===== config.mk =====
export PLATFORM = asap7
export DESIGN_NAME = mont_final_sub
export DESIGN_NICKNAME = d
export VERILOG_FILES = /design/src/rtl/mont_pkg.sv /design/src/rtl/limb_sub.sv /design/src/rtl/mont_final_sub.sv
export SDC_FILE = /design/constraint.sdc
export NUM_CORES = 2
export LEC_CHECK = 0
export ABC_AREA = 0
export BUFFER_PORTS_ARGS = -buffer_cell BUFx2_ASAP7_75t_R
export CAP_MARGIN = 30
export CELL_PAD_IN_SITES_DETAIL_PLACEMENT = 1
export CELL_PAD_IN_SITES_GLOBAL_PLACEMENT = 1
export CORE_MARGIN = 1
export CORE_UTILIZATION = 47
export CORNER = BC
export CTS_BUF_LIST = BUFx16f_ASAP7_75t_R
export CTS_CLUSTER_DIAMETER = 30
export DETAILED_ROUTE_END_ITERATION = 8
export GPL_ROUTABILITY_DRIVEN = 0
export GPL_TIMING_DRIVEN = 0
export PLACE_DENSITY_LB_ADDON = 0.1
export SLEW_MARGIN = 40
export SYNTH_ARGS = -nofsm -noshare
export SYNTH_HDL_FRONTEND = slang
export SYNTH_HIERARCHICAL = 1
export SYNTH_MINIMUM_KEEP_SIZE = 0
export SYNTH_SLANG_ARGS = --single-unit

===== constraint.sdc =====
# times in ps, capacitances in fF
create_clock -name clk -period 510 [get_ports clk]
set_input_delay 51 -clock clk [delete_from_list [all_inputs] [get_ports clk]]
set_output_delay 51 -clock clk [all_outputs]
set_load 1 [all_outputs]

===== src/rtl/mont_pkg.sv =====
// Shared types for the Montgomery datapath: limb type and the
// final-subtract stage state encoding.
package mont_pkg;

   localparam int MONT_WIDTH = 32;
   localparam int MONT_S     = 8;

   typedef logic [MONT_WIDTH-1:0] limb_t;

   typedef enum logic [1:0] {
      IDLE,
      SUB,
      TOP,
      DONE
   } mfs_state_e;

endpackage


===== src/rtl/limb_sub.sv =====
// One-limb subtractor a - b - bin, borrow taken from the
// WIDTH+1-bit result.
module limb_sub #(
   parameter int WIDTH = 32
) (
   input  logic [WIDTH-1:0] a,
   input  logic [WIDTH-1:0] b,
   input  logic             bin,
   output logic [WIDTH-1:0] diff,
   output logic             bout
);

   logic [WIDTH:0] w_res;

   assign w_res = {1'b0, a} - {1'b0, b} - {{WIDTH{1'b0}}, bin};
   assign diff  = w_res[WIDTH-1:0];
   assign bout  = w_res[WIDTH];

endmodule


===== src/rtl/mont_final_sub.sv =====
// Limb-serial final conditional subtract of CIOS Montgomery: r = T>=p ? T-p : T.
// Optional MONT_FINAL_SUB_FLAG_EN adds the sub_taken debug output.
module mont_final_sub
   import mont_pkg::*;
#(
   parameter int WIDTH = MONT_WIDTH,
   parameter int S     = MONT_S
) (
   input  logic                   clk,
   input  logic                   rst,
   input  logic                   in_valid,
   output logic                   in_ready,
   input  logic [(S+1)*WIDTH-1:0] t_in,
   input  logic [S*WIDTH-1:0]     p,
   output logic                   out_valid,
   input  logic                   out_ready,
   output logic [S*WIDTH-1:0]     r_out,
`ifdef MONT_FINAL_SUB_FLAG_EN
   output logic                   sub_taken,
`endif
   output logic                   busy
);

   localparam int IW = (S > 1) ? $clog2(S) : 1;

   mfs_state_e                r_state;
   logic [S:0][WIDTH-1:0]     r_t;
   logic [S-1:0][WIDTH-1:0]   r_p;
   logic [S-1:0][WIDTH-1:0]   r_d;
   logic [IW-1:0]             r_idx;
   logic                      r_borrow;

   logic [S-1:0][WIDTH-1:0]   w_tlo;
   logic [WIDTH-1:0]          w_a;
   logic [WIDTH-1:0]          w_b;
   logic [WIDTH-1:0]          w_diff;
   logic                      w_bout;
   logic                      w_fb;

   assign w_tlo = r_t[S-1:0];
   assign w_a   = w_tlo[r_idx];
   assign w_b   = r_p[r_idx];

   // Top limb absorbs the last borrow; leftover borrow means T < p.
   assign w_fb  = (r_t[S] == '0) & r_borrow;

   assign in_ready = (r_state == IDLE);
   assign busy     = (r_state != IDLE);

   limb_sub #(
      .WIDTH(WIDTH)
   ) u_limb_sub (
      .a    (w_a),
      .b    (w_b),
      .bin  (r_borrow),
      .diff (w_diff),
      .bout (w_bout)
   );

   always_ff @(posedge clk) begin
      if (rst) begin
         r_state   <= IDLE;
         r_t       <= '0;
         r_p       <= '0;
         r_d       <= '0;
         r_idx     <= '0;
         r_borrow  <= 1'b0;
         r_out     <= '0;
         out_valid <= 1'b0;
`ifdef MONT_FINAL_SUB_FLAG_EN
         sub_taken <= 1'b0;
`endif
      end else begin
         unique case (r_state)
            IDLE: begin
               if (in_valid) begin
                  r_t      <= t_in;
                  r_p      <= p;
                  r_idx    <= '0;
                  r_borrow <= 1'b0;
                  r_state  <= SUB;
               end
            end
            SUB: begin
               r_d[r_idx] <= w_diff;
               r_borrow   <= w_bout;
               r_idx      <= r_idx + IW'(1);
               if (r_idx == IW'(S-1))
                  r_state <= TOP;
            end
            TOP: begin
               r_out     <= w_fb ? w_tlo : r_d;
               out_valid <= 1'b1;
               r_idx     <= '0;
`ifdef MONT_FINAL_SUB_FLAG_EN
               sub_taken <= !w_fb;
`endif
               r_state   <= DONE;
            end
            DONE: begin
               if (out_ready) begin
                  out_valid <= 1'b0;
                  r_state   <= IDLE;
               end
            end
         endcase
      end
   end

endmodule


==> reports/metrics.yaml <==
power_frac_comb_pct: 36.2
die_h_um: 46.30
dpl.hpwl_um: 28320
vias: 85910
net-switching-power_mw: 3.387
syn_avg_cell_area_um2: 0.1282
yosysWarnings: 33
m3_length_um: 18730
crit_path_start_kind: "register"
power.internal_mw: 6.089
synthFlopType: "DFFHQNx1"
crit_chain: "BUFx3 -> INVx2 -> BUFx2 -> OA211x2 -> OR3x1 -> OA21x2 -> INVx1 -> FAx1 -> INVx1 -> FAx1 -> MAJx2 -> AOI21x1 -> OA31x2 -> OAI21x1 -> AO21x2 -> AOI21x1 -> XNOR2x2 -> BUFx6f -> OA211x2"
hold_path.class: "in -> reg"
fin_area_um2: 1114
clockRootBuffer: "BUFx16f"
setup_viol: 0
routed_wl_um: 38980
grt_max_degree: 25
grt-ovfl-total: 0
ys_ff_latch: 1063
diodes: 0
clk_pin_slew_worst_paths_ps: 17
cpPeakStageDelay_ps: 41
synth_top_area_share_pct: 33.60
ir_drop_mv: 5.079
dieArea_um2: 2144
place_ws_ps: -57.58
rsz0062_at_grt: "true"
die_w_um: 46.30
relSlewSlack_pct: 69.28
placement_rows: 163
firstDrtPassIters: 5
clockBufferDepth: 3
yosys.area_share.xor_xnor_pct: 1.797
required_ps: 582
max-cap-violations: 0
p_leak_nw: 706.4
synth_area_leaders: "DFFHQNx1 (34%), OA211x2 (16%), AO31x2 (6.5%)"
synth_comb_area_leader: "compound AO/OA/AOI/OAI gates"
setup_ws_ps: 3.061
yosysTopAreaCell: "DFFHQNx1"
ant_nets: 0
final_max_slew_viol_count: 0
coreArea_um2: 1946
period_needed_ps: 506.9
synth-simple-area-share_pct: 16.50
total_power_mw: 9.477
wl_per_cell_um: 3.990
worstSetupEndpointType: "register"
finalCritPeriodShare_pct: 99.40
crit_family: "compound AO/OA/AOI/OAI gates"
ys_seq_area_share_pct: 33.60
p_per_area_nw_per_um2: 8510
placed_area_um2: 993.6
drc: 0
cts_tree: "built"
syn-num-nets: 7747
clk_latency_ps: 83
crit_type: "reg -> reg"
switching_share_pct: 35.74
syn_inst: 7197
clockPowerShare_pct: 27.4
async_flop_share_pct: 0
hold_viol: 0
nNetsFinal: 9863
ioPinCount: 807
grt_pass1_wl_um: 52940
dr.first_iter.drc_count: 2351
syn_area_um2: 922.5
cts-htree-levels: 2
power_frac_seq_pct: 36.5
crit_arrival_ps: 579
initial_core_util_pct: 47.40
crit_fanout: 10
synth.distinct_cells: 46
cp_slowest_cell: "OA211x2"
global_route.usage.total_pct: 20.79
cts_sinks: 1063
skew_ps: 13.75
synth_compound_area_share_pct: 36.02
worst_pin_slew_ps: 98.32
drive_gt1_share_pct: 51.08
outcome: "complete, no violations"
grt_pass1_vias: 76750
wl_m4_um: 5695
max_freq_ghz: 1.973
synth_fa_ha_area_share_pct: 0.1154
wl_m2_um: 12380
viasPerCell: 8.793
io_buffer_count: 805
numCtsBuffers: 59
area_delta_synth_final_pct: 20.71
worst-path-buf-inv: 6
[sequential cells by signal (all words and copies together), names as in the netlist]
register / count
r_t: 288
r_d: 256
r_out: 256
r_p: 256
r_idx: 3
r_state: 2
out_valid: 1
r_borrow: 1
[cell families after synthesis]
group | count (synthesis)
XOR/XNOR | 103
buffers and inverters | 1768
adder cells (fa/ha/maj) | 7
AND/OR/NAND/NOR | 1714
AO/OA/AOI/OAI | 2542
flip-flops | 1063
[cell usage after synthesis (16+ instances only)]
cell and number:
OA211x2 1271, DFFHQNx1 1063, INVx1 965, BUFx2 658, NAND2x1 645, OR3x1 612
AO21x1 570, AND3x1 278, AO31x2 258, AOI221x1 256, OA21x2 117, NOR2x1 73
XNOR2x2 73, BUFx3 56, BUFx6f 53, AND2x2 29, AND5x1 28, XOR2x2 26
BUFx12f 24, AOI21x1 23, OR2x2 16
[routing by layer]
metal / track usage (%) / part of all wire (%) / vias to the layer above
M1: - / - / 29760
M2: 42.95 / 32 / 47290
M3: 42.69 / 48 / 7656
M4: 8.755 / 15 / 1159
M5: 7.050 / 5.3 / 34
M6: 0.08556 / 0.095 / 15
M7: 0.2510 / 0.15 / -
[path summary, 6_finish.rpt]
path | from | end | slack, ps | cells after the start
max | r_idx[0] | r_d[152] | 3 | 19
min | t_in[187] | r_t[187] | 11 | 3
max reg2reg | r_idx[0] | r_d[152] | 3 | 19
min reg2reg | out_valid | out_valid | 47 | 2
[per-stage QoR]
| stage | utilization [%] | setup TNS (ps) | cells | hold slack, ps |
|---|---|---|---|---|
| 2_1_floorplan | - | 0 | 7197 | 44.21 |
| 4_1_cts | 57.07 | -4.121 | 9749 | 0.02306 |
| 3_5_place_dp | 51.05 | -2981 | 8416 | 45.64 |
| 5_1_grt | 57.22 | -14.38 | 9770 | 6.130 |
| 3_3_place_gp | 51.02 | -3209 | 8410 | 45.58 |
| 6_report | 57.22 | 0 | 9770 | 10.59 |
[placed cells by master (no fill, tap or decap), types with 9 or more instances in the layout]
cell and count:
AND5x1 28, AO31x2 258, AO21x1 568, OR2x2 16, BUFx12f 25, BUFx4f 17, OAI21x1 12, AOI21x1 23
BUFx3 92, XOR2x2 26, DFFHQNx1 1063, XNOR2x2 76, BUFx6f 69, AND2x2 29, BUFx16f 71, NOR2x1 73
AOI221x1 256, OA21x2 117, INVx1 969, OR4x1 9, INVx3 10, INVx2 17, OR3x1 612, BUFx2 2652
NAND2x1 645, OA211x2 1271, AND3x1 278
[power by group through the flow]
stage | clock, mW | combinational [mW] | sequential (mW)
after floorplan | 0 | 2.00 | 3.53
after global placement | 0 | 2.87 | 3.56
after detailed placement | 0 | 2.91 | 3.56
after CTS | 2.57 | 3.22 | 3.46
after global routing | 2.66 | 3.46 | 3.46
final | 2.59 | 3.43 | 3.46
[what timing repair did]
item,4_1_cts,5_1_grt
hold buffers,1209,0
resized for setup,23,17
setup buffers,15,21
endpoints found under the hold margin,547,0
pin swaps,3,13
endpoints found under the setup margin,130,100
[worst register-to-register path, stage by stage (launching register included)]
cell	delay, ps
DFFHQNx1	37
BUFx3	22
INVx2	21
BUFx2	50
OA211x2	48
OR3x1	28
OA21x2	18
INVx1	10
FAx1	22
INVx1	18
FAx1	22
MAJx2	27
AOI21x1	15
OA31x2	26
OAI21x1	16
AO21x2	26
AOI21x1	15
XNOR2x2	33
BUFx6f	18
OA211x2	29
[area by class of cell]
cell class              instances  area [µm²]
inverters                     967       42.37
clock buffers                  71       22.77
clock inverters                39       4.374
multi-input cells            4366       502.2
repair buffers               2056       151.4
plain buffers                 800       68.74
fillers                     14450       832.7
flip-flops and latches       1063       310.0
well taps                     408       11.90
(Power assumes the default switching activity.)
